$ cat config.mk
export PLATFORM = ihp-sg13g2
export DESIGN_NAME = apb2ahb_flat
export DESIGN_NICKNAME = d
export VERILOG_FILES = /design/src/rtl/apb2ahb_if.sv /design/src/rtl/apb2ahb.sv /design/src/flat_wrapper.sv
export SDC_FILE = /design/constraint.sdc
export NUM_CORES = 1
export LEC_CHECK = 0
export BUFFER_PORTS_ARGS = -buffer_cell sg13g2_buf_2
export CAP_MARGIN = 20
export CELL_PAD_IN_SITES_DETAIL_PLACEMENT = 1
export CELL_PAD_IN_SITES_GLOBAL_PLACEMENT = 1
export CORE_MARGIN = 25
export CORE_UTILIZATION = 39
export DETAILED_ROUTE_END_ITERATION = 12
export PLACE_DENSITY = 0.93
export SYNTH_ARGS = -nofsm -noshare
export SYNTH_HDL_FRONTEND = slang
export SYNTH_SLANG_ARGS = --single-unit
$ cat constraint.sdc
create_clock -name clk -period 1.6 [get_ports clk]
set_input_delay 0.48 -clock clk [delete_from_list [all_inputs] [get_ports clk]]
set_output_delay 0.48 -clock clk [all_outputs]
set_load 0.01 [all_outputs]
$ cat src/rtl/apb2ahb_if.sv
// Bus bundle for the APB-completer / AHB-Lite-manager bridge.
// The slave view is the bridge; the master view is everything around it.
interface apb2ahb_if #(
   parameter int unsigned ADDR = 24,
   parameter int unsigned DATA = 32
);
   logic            psel;
   logic            penable;
   logic [2:0]      pprot;
   logic [ADDR-1:0] paddr;
   logic            pwrite;
   logic [DATA-1:0] pwdata;
   logic [3:0]      pstrb;
   logic [DATA-1:0] prdata;
   logic            pslverr;
   logic            pready;

   logic [1:0]      htrans;
   logic [2:0]      hburst;
   logic [2:0]      hsize;
   logic [3:0]      hprot;
   logic            hmastlock;
   logic [ADDR-1:0] haddr;
   logic            hwrite;
   logic [DATA-1:0] hwdata;
   logic [DATA-1:0] hrdata;
   logic            hresp;
   logic            hready;

   modport slave (
      input  psel, penable, pprot, paddr, pwrite, pwdata, pstrb,
      output prdata, pslverr, pready,
      output htrans, hburst, hsize, hprot, hmastlock, haddr, hwrite, hwdata,
      input  hrdata, hresp, hready
   );

   modport master (
      output psel, penable, pprot, paddr, pwrite, pwdata, pstrb,
      input  prdata, pslverr, pready,
      input  htrans, hburst, hsize, hprot, hmastlock, haddr, hwrite, hwdata,
      output hrdata, hresp, hready
   );
endinterface

$ cat src/rtl/apb2ahb.sv
// APB completer to AHB-Lite manager bridge: each APB access becomes one
// AHB SINGLE transfer (or none for empty/illegal write strobes).
module apb2ahb #(
   parameter int unsigned ADDR = 24,
   parameter int unsigned DATA = 32
) (
   input  logic     clk,
   input  logic     reset,
   apb2ahb_if.slave bus
);

   localparam logic [1:0] HTRANS_IDLE   = 2'b00;
   localparam logic [1:0] HTRANS_NONSEQ = 2'b10;
   localparam logic [2:0] HSIZE_BYTE    = 3'b000;
   localparam logic [2:0] HSIZE_HALF    = 3'b001;
   localparam logic [2:0] HSIZE_WORD    = 3'b010;

   typedef enum logic [1:0] {S_IDLE, S_ADDR, S_DATA, S_RESP} state_t;

   state_t          r_state,   w_state_nxt;
   logic [1:0]      r_htrans,  w_htrans_nxt;
   logic [ADDR-1:0] r_haddr,   w_haddr_nxt;
   logic            r_hwrite,  w_hwrite_nxt;
   logic [2:0]      r_hsize,   w_hsize_nxt;
   logic [3:0]      r_hprot,   w_hprot_nxt;
   logic [DATA-1:0] r_hwdata,  w_hwdata_nxt;
   logic [DATA-1:0] r_prdata,  w_prdata_nxt;
   logic            r_pready,  w_pready_nxt;
   logic            r_pslverr, w_pslverr_nxt;

   logic            w_start;
   logic            w_strb_ok;
   logic [2:0]      w_strb_size;
   logic [1:0]      w_strb_off;
   logic            w_unused_ok;

   assign w_start     = bus.psel & bus.penable & ~r_pready;
   // pprot[1] has no AHB counterpart; low address bits come from the strobes
   assign w_unused_ok = ^{bus.pprot[1], bus.paddr[1:0]};

   // Write strobe pattern -> AHB transfer size and byte offset
   always_comb begin
      w_strb_ok   = 1'b1;
      w_strb_size = HSIZE_WORD;
      w_strb_off  = 2'd0;
      case (bus.pstrb)
         4'b1111: w_strb_size = HSIZE_WORD;
         4'b0011: w_strb_size = HSIZE_HALF;
         4'b1100: begin w_strb_size = HSIZE_HALF; w_strb_off = 2'd2; end
         4'b0001: w_strb_size = HSIZE_BYTE;
         4'b0010: begin w_strb_size = HSIZE_BYTE; w_strb_off = 2'd1; end
         4'b0100: begin w_strb_size = HSIZE_BYTE; w_strb_off = 2'd2; end
         4'b1000: begin w_strb_size = HSIZE_BYTE; w_strb_off = 2'd3; end
         default: w_strb_ok = 1'b0;
      endcase
   end

   // Next-state and next-output logic
   always_comb begin
      w_state_nxt   = r_state;
      w_htrans_nxt  = r_htrans;
      w_haddr_nxt   = r_haddr;
      w_hwrite_nxt  = r_hwrite;
      w_hsize_nxt   = r_hsize;
      w_hprot_nxt   = r_hprot;
      w_hwdata_nxt  = r_hwdata;
      w_prdata_nxt  = r_prdata;
      w_pready_nxt  = 1'b0;
      w_pslverr_nxt = r_pslverr;

      case (r_state)
         S_IDLE: begin
            if (w_start) begin
               if (!bus.pwrite || w_strb_ok) begin
                  w_htrans_nxt = HTRANS_NONSEQ;
                  w_haddr_nxt  = bus.pwrite ? {bus.paddr[ADDR-1:2], w_strb_off}
                                            : {bus.paddr[ADDR-1:2], 2'b00};
                  w_hsize_nxt  = bus.pwrite ? w_strb_size : HSIZE_WORD;
                  w_hwrite_nxt = bus.pwrite;
                  w_hprot_nxt  = {2'b00, bus.pprot[0], ~bus.pprot[2]};
                  w_hwdata_nxt = bus.pwdata;
                  w_state_nxt  = S_ADDR;
               end else begin
                  // Empty strobe completes quietly; any other pattern is an error
                  w_pready_nxt  = 1'b1;
                  w_pslverr_nxt = (bus.pstrb != 4'b0000);
                  w_state_nxt   = S_RESP;
               end
            end
         end
         S_ADDR: begin
            if (bus.hready) begin
               w_htrans_nxt = HTRANS_IDLE;
               w_state_nxt  = S_DATA;
            end
         end
         S_DATA: begin
            // hresp with hready low is the first ERROR cycle and is ignored
            if (bus.hready) begin
               if (!r_hwrite) begin
                  w_prdata_nxt = bus.hrdata;
               end
               w_pslverr_nxt = bus.hresp;
               w_pready_nxt  = 1'b1;
               w_state_nxt   = S_RESP;
            end
         end
         S_RESP: begin
            w_pslverr_nxt = 1'b0;
            w_state_nxt   = S_IDLE;
         end
         default: begin
            w_htrans_nxt = HTRANS_IDLE;
            w_state_nxt  = S_IDLE;
         end
      endcase
   end

   // State and output registers
   always_ff @(posedge clk) begin
      if (reset) begin
         r_state   <= S_IDLE;
         r_htrans  <= HTRANS_IDLE;
         r_haddr   <= '0;
         r_hwrite  <= 1'b0;
         r_hsize   <= HSIZE_WORD;
         r_hprot   <= 4'b0000;
         r_hwdata  <= '0;
         r_prdata  <= '0;
         r_pready  <= 1'b0;
         r_pslverr <= 1'b0;
      end else begin
         r_state   <= w_state_nxt;
         r_htrans  <= w_htrans_nxt;
         r_haddr   <= w_haddr_nxt;
         r_hwrite  <= w_hwrite_nxt;
         r_hsize   <= w_hsize_nxt;
         r_hprot   <= w_hprot_nxt;
         r_hwdata  <= w_hwdata_nxt;
         r_prdata  <= w_prdata_nxt;
         r_pready  <= w_pready_nxt;
         r_pslverr <= w_pslverr_nxt;
      end
   end

   assign bus.htrans    = r_htrans;
   assign bus.hburst    = 3'b000;
   assign bus.hmastlock = 1'b0;
   assign bus.haddr     = r_haddr;
   assign bus.hwrite    = r_hwrite;
   assign bus.hsize     = r_hsize;
   assign bus.hprot     = r_hprot;
   assign bus.hwdata    = r_hwdata;
   assign bus.prdata    = r_prdata;
   assign bus.pready    = r_pready;
   assign bus.pslverr   = r_pslverr;

endmodule

$ cat src/flat_wrapper.sv
// flat-port wrapper written by rule: the top's interface ports become plain ports
module apb2ahb_flat 
#(
   parameter int unsigned ADDR = 24,
   parameter int unsigned DATA = 32
)
  (clk, reset, bus_psel, bus_penable, bus_pprot, bus_paddr, bus_pwrite, bus_pwdata, bus_pstrb, bus_prdata, bus_pslverr, bus_pready, bus_htrans, bus_hburst, bus_hsize, bus_hprot, bus_hmastlock, bus_haddr, bus_hwrite, bus_hwdata, bus_hrdata, bus_hresp, bus_hready);
  apb2ahb_if #(.ADDR(ADDR), .DATA(DATA)) bus_i ();
  input  logic clk;
  input  logic reset;
  input wire logic [$bits(bus_i.psel)-1:0] bus_psel;
  input wire logic [$bits(bus_i.penable)-1:0] bus_penable;
  input wire logic [$bits(bus_i.pprot)-1:0] bus_pprot;
  input wire logic [$bits(bus_i.paddr)-1:0] bus_paddr;
  input wire logic [$bits(bus_i.pwrite)-1:0] bus_pwrite;
  input wire logic [$bits(bus_i.pwdata)-1:0] bus_pwdata;
  input wire logic [$bits(bus_i.pstrb)-1:0] bus_pstrb;
  output wire logic [$bits(bus_i.prdata)-1:0] bus_prdata;
  output wire logic [$bits(bus_i.pslverr)-1:0] bus_pslverr;
  output wire logic [$bits(bus_i.pready)-1:0] bus_pready;
  output wire logic [$bits(bus_i.htrans)-1:0] bus_htrans;
  output wire logic [$bits(bus_i.hburst)-1:0] bus_hburst;
  output wire logic [$bits(bus_i.hsize)-1:0] bus_hsize;
  output wire logic [$bits(bus_i.hprot)-1:0] bus_hprot;
  output wire logic [$bits(bus_i.hmastlock)-1:0] bus_hmastlock;
  output wire logic [$bits(bus_i.haddr)-1:0] bus_haddr;
  output wire logic [$bits(bus_i.hwrite)-1:0] bus_hwrite;
  output wire logic [$bits(bus_i.hwdata)-1:0] bus_hwdata;
  input wire logic [$bits(bus_i.hrdata)-1:0] bus_hrdata;
  input wire logic [$bits(bus_i.hresp)-1:0] bus_hresp;
  input wire logic [$bits(bus_i.hready)-1:0] bus_hready;
  assign bus_i.psel = bus_psel;
  assign bus_i.penable = bus_penable;
  assign bus_i.pprot = bus_pprot;
  assign bus_i.paddr = bus_paddr;
  assign bus_i.pwrite = bus_pwrite;
  assign bus_i.pwdata = bus_pwdata;
  assign bus_i.pstrb = bus_pstrb;
  assign bus_prdata = bus_i.prdata;
  assign bus_pslverr = bus_i.pslverr;
  assign bus_pready = bus_i.pready;
  assign bus_htrans = bus_i.htrans;
  assign bus_hburst = bus_i.hburst;
  assign bus_hsize = bus_i.hsize;
  assign bus_hprot = bus_i.hprot;
  assign bus_hmastlock = bus_i.hmastlock;
  assign bus_haddr = bus_i.haddr;
  assign bus_hwrite = bus_i.hwrite;
  assign bus_hwdata = bus_i.hwdata;
  assign bus_i.hrdata = bus_hrdata;
  assign bus_i.hresp = bus_hresp;
  assign bus_i.hready = bus_hready;
  apb2ahb #(.ADDR(ADDR), .DATA(DATA)) u_core (.clk(clk), .reset(reset), .bus(bus_i));
endmodule
=== Yosys cells after proc, flatten, opt, wreduce, memory -nomap -nowiden ===
Index checks and enable logic that the tools add are counted.

* Muxes and demuxes: 22
* Bitwise gates (word level): 5
* Reduce and logical (&&, ||, !) cells: 15
* Eq/ne operators: 15

{| class="wikitable"
|+ Operators by type and width
! kind !! number
|-
| 2-bit 2-to-1 mux || 9
|-
| 4-bit equality test (second input constant) || 3
|-
| 3-bit AND reduction || 3
|-
| 4-bit by 2-bit equality test with 1-bit output (second input constant) || 2
|-
| 2-bit one-hot mux with 2 select lines || 2
|-
| 2-bit one-hot mux with 4 select lines || 1
|-
| 4-bit AND reduction || 2
|-
| 1-bit 2-to-1 mux || 7
|-
| 7-bit OR reduction || 1
|-
| 2-bit != test (second input constant) || 3
|-
| 2-bit one-hot mux with 3 select lines || 1
|-
| 2-bit equality test (second input constant) || 2
|-
| 4-bit by 1-bit equality test with 1-bit output (second input constant) || 1
|-
| 4-bit by 3-bit equality test with 1-bit output (second input constant) || 1
|-
| 2-bit by 1-bit != test with 1-bit output (second input constant) || 2
|-
| 4-bit nonzero test || 1
|-
| 2-bit OR reduction || 2
|-
| 4-bit OR reduction || 1
|-
| 1-bit NOT || 3
|-
| 1-bit one-hot mux with 3 select lines || 1
|-
| 3-bit nonzero test || 1
|-
| 1-bit AND || 2
|-
| 2-bit by 1-bit equality test with 1-bit output (second input constant) || 1
|-
| 2-bit zero test || 1
|-
| 4 further kinds || 4
|}

* Flip-flop bits (word level): 100
* Logic and storage cells: 67
* Input port bits: 102

=== Depth between registers and ports, before layout ===
Gate-level depths: netlist of the first run.

* Depth in word-level cells: 7
* Mapped depth: 8
* Depth with buffers taken out: 5

=== Worst setup path before layout of the first run ===
Ideal clock, no wire load.

* Path type: input port to flip-flop
* Start: input port bus_pstrb[2]
* End: register u_core.r_hwdata[10] (netlist: u_core.bus.hwdata[10])
* Required time: 1.482 ns
* Path slack: 0.201 ns
* Arrival: 1.281 ns
* Cell stages on the path: 8
* Cell sequence: nor2_2 > nand2b_2 > nand3_1 > and2_1 > buf_8 > buf_16 > buf_16 > mux2_1

* Longest elaborated chain between the ends: 5

{| class="wikitable"
|+ Ends and longest elaborated chain
! what !! RTL line !! source
|-
| start: declaration || flat_wrapper.sv:17 || <nowiki>input wire logic [$bits(bus_i.pstrb)-1:0] bus_pstrb;</nowiki>
|-
| 4-bit equality test (tied with other cells) || apb2ahb.sv:46 || <nowiki>case (bus.pstrb)</nowiki>
|-
| 7-bit OR reduction (no source line) * || - ||
|-
| 1-bit 2-to-1 mux * || apb2ahb.sv:46 ||
|-
| 1-bit logical OR * || apb2ahb.sv:74 || <nowiki>if (!bus.pwrite || w_strb_ok) begin</nowiki>
|-
| 3-bit AND reduction (no source line) * || - ||
|-
| end signal: assignment || apb2ahb.sv:139 || <nowiki>r_hwdata <= w_hwdata_nxt;</nowiki>
|-
| end: declaration || apb2ahb.sv:26 || <nowiki>logic [DATA-1:0] r_hwdata, w_hwdata_nxt;</nowiki>
|}

Mark *: on every way between the ends. The rest lies on a longest branch, timed or not.
A chain may end at the register's enable or synchronous reset.

=== Worst setup path in the final report of the first run ===
* Start: input port bus_pstrb[3]
* End: register u_core.r_hwdata[31] (netlist: u_core.bus.hwdata[31])

Same word-level chain as after synthesis.

==> flow_summary.ini, run 1 <==
[sta]
fin_crit_ns = 1.351
worst_hold_slack_ns = 0.3004
final.setup.tns_ns = 0
final.setup_skew_ns = 0.003666
max_freq_mhz = 740.2
post-route-period-util_pct = 84.43
slew_headroom_pct = 86.78
finalSetupViolations = 0
drv_fanout = 1
worstMarginPinSlew_ns = 0.3315
setup_slack_ns = 0.2491
rsz0062_at_grt = no
drv_slew = 0
hold_viol = 0

[status]
status = finished with violations
violations = max-fanout violations

[power]
worst_ir_drop_vdd_uv = 7048
finalPower_mw = 6.353
power-per-cell-area_nw_per_um2 = 527.0
p_leak_nw = 605.5

[clock_network]
clk_pin_slew_ns = 0.03
cts_tree = done
cts_root_buffer = buf_8
cts_hold_buf = 0
cts_setup_buffers = 0
numCtsBuffers = 17
cts_num_sinks = 98
clk_path_buf_depth = 2
cts_resized = 0
htreeDepth = 4
clock_latency_ns = 0.30

[route]
drtAntennaViolNets = 0
via_per_inst = 4.967
dr.pass1.iters = 4
drtIter0Drc = 152
routedWlPerCell_um = 28.79
drt-total-wl_um = 23350
drc = 0
routed-via-count = 4028

[global_route]
grt_usage_pct = 7.895
gr-max-usage-layer = Metal2
grt_max_degree = 17
use_metal2_pct = 21.03
grt_overflow = 0
grt_pass1_vias = 4477
grtUsagemetal4_pct = 0
antenna_found_initial = 0
grt_pass1_wl_um = 34370
grtUsagemetal3_pct = 11.60

[setup_path]
rrSetupSlack_ns = 0.32
crit_required_ns = 1.77
crit_start = bus_pstrb[3]
critPathCapture = u_core.bus.hwdata[31]
r2r_end = u_core.bus.hwdata[22]
critPathMaxFanout = 8
reg2reg_from = u_core.r_state[0]
r2r_cells = 6
crit_arrival_ns = 1.52
setup.worst_path.end_class = register
start_kind = input pin
crit_type = input pin to register

[synth]
ys_ff_latch = 98
ys_types = 30
yosysSeqAreaShare_pct = 55.41
yosys_warnings = 1
yosys.area.top_type = dfrbpq_1
synth_area_leaders = dfrbpq_1, nor2b_1, mux2_1, nand2_1, a21oi_1
syn_inst = 464
syn_area_per_cell_sq_um = 18.67
syn_area_sq_um = 8664
synth.top_cell.area_share_pct = 55.41

[floorplan]
core_area_sq_um = 21870
die_w_um = 199.0
num_io_pins = 206
start_util_pct = 39.62
std_cell_rows = 39
die_h_um = 199.0
well_tap_count = 0
dieArea_sq_um = 39620

[job]
max_cap_viol_count = 0

[layout]
final_nets = 901
drive_gt1_share_pct = 29.22
area_delta_synth_final_pct = 39.16
finish.utilization_pct = 55.14
antenna_cells = 0

[placement]
io_buffers = 194
place_worst_setup_slack_ns = -0.05196
gp_congestion = 0.5699
dp_hpwl_um = 19160

[hold_path]
worstHoldPathType = register to register
[metrics by stage]
stage / cell area (sq um) / cells
after floorplan: 9419 / 568
after global placement: 11220 / 778
after detailed placement: 11230 / 780
after CTS: 12060 / 811
after global routing: 12060 / 811
final: 12060 / 811
[worst max-delay path, stage by stage]
cell and delay, ns:
buf_2 0.09, nor2_2 0.12, nand2b_2 0.14, nand3_1 0.11, and2_1 0.16, buf_8 0.12, buf_1 0.13, mux2_1 0.17
[how the worst min path moves through the flow]
stage | slack [ns] | to | startpoint | cells after the start
floorplan | 0.30 | u_core.bus.haddr[0] | u_core.bus.haddr[0] | 2
global placement | 0.28 | u_core.bus.prdata[28] | u_core.bus.prdata[28] | 2
detailed placement | 0.29 | u_core.bus.haddr[1] | u_core.bus.haddr[1] | 2
CTS | 0.30 | u_core.bus.prdata[28] | u_core.bus.prdata[28] | 2
global route | 0.32 | u_core.bus.prdata[28] | u_core.bus.prdata[28] | 2
finish | 0.30 | u_core.bus.prdata[10] | u_core.bus.prdata[10] | 2
[cells by family after synthesis]
group,share of synthesized area [%]
other,0.1675
AO/OA/AOI/OAI,5.235
XOR/XNOR,0.3351
multiplexers,12.54
buffers and inverters,5.571
AND/OR/NAND/NOR,20.73
flip-flops,55.41
[sequential cells by signal (all words and copies together) (netlist names)]
name	cells
u_core.bus.pready	1
u_core.bus.hwrite	1
u_core.bus.hsize	2
u_core.bus.hprot	2
u_core.r_state	2
u_core.bus.htrans	1
u_core.bus.haddr	24
u_core.bus.pslverr	1
u_core.bus.prdata	32
u_core.bus.hwdata	32
[synthesized netlist by cell type]
cell type	number
nand2b_2	1
nor2_1	5
o21ai_1	5
and2_1	1
buf_1	32
and3_1	1
a21oi_1	41
buf_2	1
dfrbpq_1	98
mux2_2	9
nor4_2	1
mux2_1	50
nor2b_1	113
xnor2_1	2
nor2b_2	1
buf_8	5
tielo	1
nand2_1	69
nor2_2	1
nor3_1	2
a22oi_1	1
nand4_1	2
inv_1	6
nand3_1	6
a21o_1	2
or2_1	1
buf_16	2
nor4_1	1
tiehi	1
nand3b_1	3
[layout by cell type (no fill, tap or decap), drive strengths merged]
cell type	netlist	routed
xnor2	2	2
nand3b	3	3
nand4	2	2
tielo	1	8
a22oi	1	1
dfrbpq	98	98
nand2	69	69
nand3	6	6
nor2	6	6
nand2b	1	1
and2	1	1
and3	1	1
o21ai	5	5
inv	6	20
a21o	2	2
or2	1	1
buf	40	269
a21oi	41	41
nor4	2	2
nor2b	114	114
nor3	2	2
mux2	59	59
tiehi	1	98
[where the power goes]
group / switching, mW / internal (mW)
Combinational: 0.264 / 0.302
Clock: 0.772 / 1.52
Sequential: 0.0381 / 3.45
[area by class of cell]
type                       count  area, sq um
multi-input combinational    318         3366
clock buffer                  17        749.3
sequential                    98         4801
timing repair buffer         252         2263
clock inverter                14        76.20
inverter                       6        32.66
tie                          106        769.3
fill                        1500         9809
[layer usage]
metal	share of wire [%]	wire length (um)
Metal2	59	13740
Metal3	40	9308
Metal5	0	0
Metal4	1.3	302
(Power assumes the default switching activity.)
==> run 2: changes to the inputs <==
==> constraint.sdc (replaced) <==
create_clock -name clk -period 1.34 [get_ports clk]
set_input_delay 0.402 -clock clk [delete_from_list [all_inputs] [get_ports clk]]
set_output_delay 0.402 -clock clk [all_outputs]
set_load 0.01 [all_outputs]
==> flow_summary.ini, run 2 (synthesized netlist as in run 1, its figures left out) <==
[status]
status = finished with violations
violations = max-fanout violations

[clock_network]
numCtsBuffers = 17
cts_tree = done
htreeDepth = 4
cts_num_sinks = 98
clk_path_buf_depth = 2
cts_root_buffer = buf_8
clk_pin_slew_ns = 0.03
clock_latency_ns = 0.30
cts_setup_buffers = 0

[sta]
drv_slew = 0
fin_crit_ns = 1.191
max_freq_mhz = 839.6
drv_fanout = 1
slew_headroom_pct = 93.05
final.setup_skew_ns = 0.002948
worst_hold_slack_ns = 0.2741
finalSetupViolations = 0
post-route-period-util_pct = 88.89
worstMarginPinSlew_ns = 0.1742
hold_viol = 0
rsz0062_at_grt = no

[setup_path]
setup.worst_path.end_class = register
r2r_end = u_core.bus.haddr[20]
critPathMaxFanout = 8
start_kind = input pin
r2r_cells = 6
crit_start = bus_pstrb[2]
rrSetupSlack_ns = 0.15
critPathCapture = u_core.bus.haddr[20]
crit_arrival_ns = 1.37
crit_type = input pin to register
reg2reg_from = u_core.bus.pready
crit_required_ns = 1.52

[power]
worst_ir_drop_vdd_uv = 8908
finalPower_mw = 7.640
power-per-cell-area_nw_per_um2 = 619.0
p_leak_nw = 588.4

[placement]
dp_hpwl_um = 20100
io_buffers = 194
dpl_cell_area_sq_um = 11520
gp_congestion = 0.5700

[global_route]
grt_pass1_wl_um = 35830
grt_pass1_vias = 4663
grt_usage_pct = 8.254
antenna_found_initial = 0
grt_max_degree = 17
grt_overflow = 0

[layout]
area_delta_synth_final_pct = 42.47
final_cell_mix = buf_2, nor2b_1, dfrbpq_1, tiehi, nand2_1
drive_gt1_share_pct = 30.26
final_common_cell = buf_2
antenna_cells = 0
final_nets = 913
fillers = 1516
finalInstanceArea_sq_um = 12340

[route]
drc = 0
routed-via-count = 4128
drt-total-wl_um = 24270
drtAntennaViolNets = 0
drtIter0Drc = 194
dr.pass1.iters = 4
routedWlPerCell_um = 29.48
via_per_inst = 5.016

[job]
max_cap_viol_count = 0

[floorplan]
start_util_pct = 39.62
well_tap_count = 0
num_io_pins = 206
die_w_um = 199.0
std_cell_rows = 39
dieArea_sq_um = 39620
core_area_sq_um = 21870
die_h_um = 199.0

[hold_path]
worstHoldPathType = input pin to register
==> run 2: cell types whose count changed in the layout (fill, tap and decap cells not counted), sizes merged <==
| cell | previous run | this run |
|---|---|---|
| buf | 269 | 281 |
==> run 2: repair_timing <==
action,4_1_cts,5_1_grt
endpoints found under the setup margin,0,2
gates resized for setup,0,1
hold buffers,0,0
==> run 2: stage by stage <==
step	instances	TNS, ns	util, %	worst slack [ns]
2_1_floorplan	568	0	-	0.01930
3_3_place_gp	792	-4.457	52.67	-0.1127
3_5_place_dp	792	-6.994	52.67	-0.1607
4_1_cts	823	0	56.44	0.09071
5_1_grt	823	0	56.45	0.01973
6_report	823	0	56.45	0.1489
==> run 2: cell type report <==
type	instances	area, sq um	area share, %
clock inverter	14	76.20	0.6174
sequential	98	4801	38.89
timing repair buffer	264	2549	20.65
tie	106	769.3	6.233
multi-input combinational	318	3366	27.27
clock buffer	17	749.3	6.071
inverter	6	32.66	0.2646
==> run 2: how the worst min path moves through the flow <==
| stage | cells after the start | from | end |
|---|---|---|---|
| finish | 3 | bus_hrdata[9] | u_core.bus.prdata[9] |
| global route | 3 | bus_hrdata[5] | u_core.bus.prdata[5] |
| CTS | 3 | bus_hrdata[3] | u_core.bus.prdata[3] |
| detailed placement | 2 | u_core.bus.prdata[0] | u_core.bus.prdata[0] |
| global placement | 2 | u_core.bus.prdata[28] | u_core.bus.prdata[28] |
| floorplan | 2 | u_core.bus.haddr[0] | u_core.bus.haddr[0] |
==> run 2: power by group <==
part	total [mW]	switching [mW]	internal [mW]
logic	0.732	0.333	0.399
clock network	2.74	0.922	1.82
registers	4.17	0.0433	4.12
total	7.64	1.30	6.34
==> run 2: per-layer routing <==
layer | global-route usage [%] | routed length (um)
Metal2 | 22.56 | 14590
Metal3 | 11.62 | 9439
Metal4 | 0.09013 | 240
Metal5 | 0 | 0
==> run 2: worst max-delay path, stage by stage <==
cell	delay, ns
buf_2	0.07
nor2_2	0.11
a21oi_1	0.11
nand3_1	0.08
and2_1	0.17
buf_8	0.13
buf_1	0.12
mux2_1	0.18
==> run 3: changes to the inputs <==
--- a/config.mk
+++ b/config.mk
@@ -12,7 +12,7 @@
 export CORE_MARGIN = 25
 export CORE_UTILIZATION = 39
 export DETAILED_ROUTE_END_ITERATION = 12
-export PLACE_DENSITY = 0.93
+export PLACE_DENSITY = 0.86
 export SYNTH_ARGS = -nofsm -noshare
 export SYNTH_HDL_FRONTEND = slang
 export SYNTH_SLANG_ARGS = --single-unit
==> flow_summary.ini, run 3 (synthesized netlist as in run 1, its figures left out) <==
[sta]
finalSetupViolations = 0
rsz0062_at_grt = no
slew_headroom_pct = 91.39
setup_slack_ns = 0.1102
hold_viol = 0
drv_slew = 0
final.setup.tns_ns = 0
final.setup_skew_ns = 0.002694
fin_crit_ns = 1.230
worstMarginPinSlew_ns = 0.2159
post-route-period-util_pct = 91.78
drv_fanout = 1
max_freq_mhz = 813.1

[clock_network]
cts_tree = done
clk_path_buf_depth = 2
cts_resized = 0
cts_hold_buf = 0
clk_pin_slew_ns = 0.03
clock_latency_ns = 0.30
htreeDepth = 4
numCtsBuffers = 17
cts_num_sinks = 98
cts_root_buffer = buf_8
cts_setup_buffers = 0

[setup_path]
path_buf_inv = 3
setup.worst_path.end_class = register
crit_slowest_cell = and2_1
crit_type = input pin to register
critical_path_depth = 8
worstPathCellList = buf_2 > nor2_2 > a21oi_1 > nand3_1 > and2_1 > buf_4 > buf_8 > mux2_1
critPathCapture = u_core.bus.haddr[16]
crit_required_ns = 1.52
critPathMaxFanout = 8
r2r_end = u_core.bus.haddr[16]
r2r_cells = 6
start_kind = input pin
max_stage_delay_ns = 0.20
reg2reg_from = u_core.bus.pready
rrSetupSlack_ns = 0.13
crit_start = bus_pstrb[2]
cp_top_family = simple AND/OR/NAND/NOR gates
crit_arrival_ns = 1.41

[floorplan]
die_h_um = 199.0
die_w_um = 199.0
std_cell_rows = 39
well_tap_count = 0
dieArea_sq_um = 39620
num_io_pins = 206
core_area_sq_um = 21870
start_util_pct = 39.62

[status]
violations = max-fanout violations
status = finished with violations

[placement]
gp_congestion = 0.5759
dp_hpwl_um = 19030
io_buffers = 194
placed_cells = 792
dpl_cell_area_sq_um = 11470
place_worst_setup_slack_ns = -0.2353

[layout]
finalInstanceArea_sq_um = 12290
final_common_cell = buf_2
antenna_cells = 0
drive_gt1_share_pct = 29.77
area_delta_synth_final_pct = 41.89
final_nets = 913
final_cell_mix = buf_2, nor2b_1, dfrbpq_1, tiehi, nand2_1
fillers = 1491
fin_cells = 823

[global_route]
grt_pass1_vias = 4502
grt_max_degree = 17
grt_usage_pct = 7.734
grt_pass1_wl_um = 33580
antenna_found_initial = 0
grt_overflow = 0

[power]
seq_power_share_pct = 54.7
power.internal_mw = 6.332
power.switching_mw = 1.278
p_leak_nw = 594.3
power-per-cell-area_nw_per_um2 = 619.2
pwr-share-clk_pct = 35.9
worst_ir_drop_vdd_uv = 6724
netSwitchingFraction_pct = 16.80
finalPower_mw = 7.611
comb_power_share_pct = 9.3

[route]
drtAntennaViolNets = 0
via_per_inst = 4.870
drtIter0Drc = 197
routed-via-count = 4008
drc = 0
dr.pass1.iters = 4
routedWlPerCell_um = 27.56
drt-total-wl_um = 22680

[job]
max_cap_viol_count = 0

[hold_path]
worstHoldPathType = input pin to register
[run 3: cell types whose count changed in the layout (fill, tap and decap cells not counted)]
cell / before / now
buf_1: 45 / 49
buf_8: 14 / 11
buf_2: 203 / 202
[run 3: area by class of cell]
type | count | area [sq um] | area share [%]
sequential | 98 | 4801 | 39.06
multi-input combinational | 318 | 3366 | 27.38
timing repair buffer | 264 | 2498 | 20.32
tie | 106 | 769.3 | 6.258
clock buffer | 17 | 749.3 | 6.096
clock inverter | 14 | 76.20 | 0.6199
inverter | 6 | 32.66 | 0.2657
[run 3: per-layer routing]
metal / routed length, um / global-route usage [%]
Metal2: 13180 / 20.49
Metal3: 9339 / 11.39
Metal4: 169 / 0.07886
Metal5: 0 / 0
[run 3: worst min-delay path by stage]
stage                     slack [ns]             startpoint  cells past startpoint               endpoint
after floorplan                 0.30    u_core.bus.haddr[0]                      2    u_core.bus.haddr[0]
after global placement          0.29  u_core.bus.prdata[16]                      2  u_core.bus.prdata[16]
after detailed placement        0.29    u_core.bus.haddr[1]                      2    u_core.bus.haddr[1]
after CTS                       0.25         bus_hrdata[12]                      3  u_core.bus.prdata[12]
after global routing            0.25          bus_hrdata[3]                      3   u_core.bus.prdata[3]
final                           0.27         bus_hrdata[12]                      3  u_core.bus.prdata[12]
[run 3: per-stage QoR]
step,hold slack [ns],utilization (%)
6_report,0.2721,56.22
5_1_grt,0.2462,56.22
4_1_cts,0.2482,56.22
3_5_place_dp,0.2880,52.44
3_3_place_gp,0.2853,52.44
2_1_floorplan,0.2973,-
[run 3: power by group through the flow]
stage          Sequential (mW)  Clock (mW)  Combinational, mW
2_1_floorplan             4.22           0              0.387
3_3_place_gp              4.20           0              0.683
3_5_place_dp              4.20           0              0.708
4_1_cts                   4.17        2.79              0.714
5_1_grt                   4.17        2.92              0.777
6_report                  4.16        2.74              0.711
[run 3: tightest hold or removal path, delay by kind of cell]
| family | cells | cell delay [ns] |
|---|---|---|
| buffers and inverters | 1 | 0.06 |
| AO/OA/AOI/OAI | 1 | 0.05 |
| AND/OR/NAND/NOR | 1 | 0.03 |
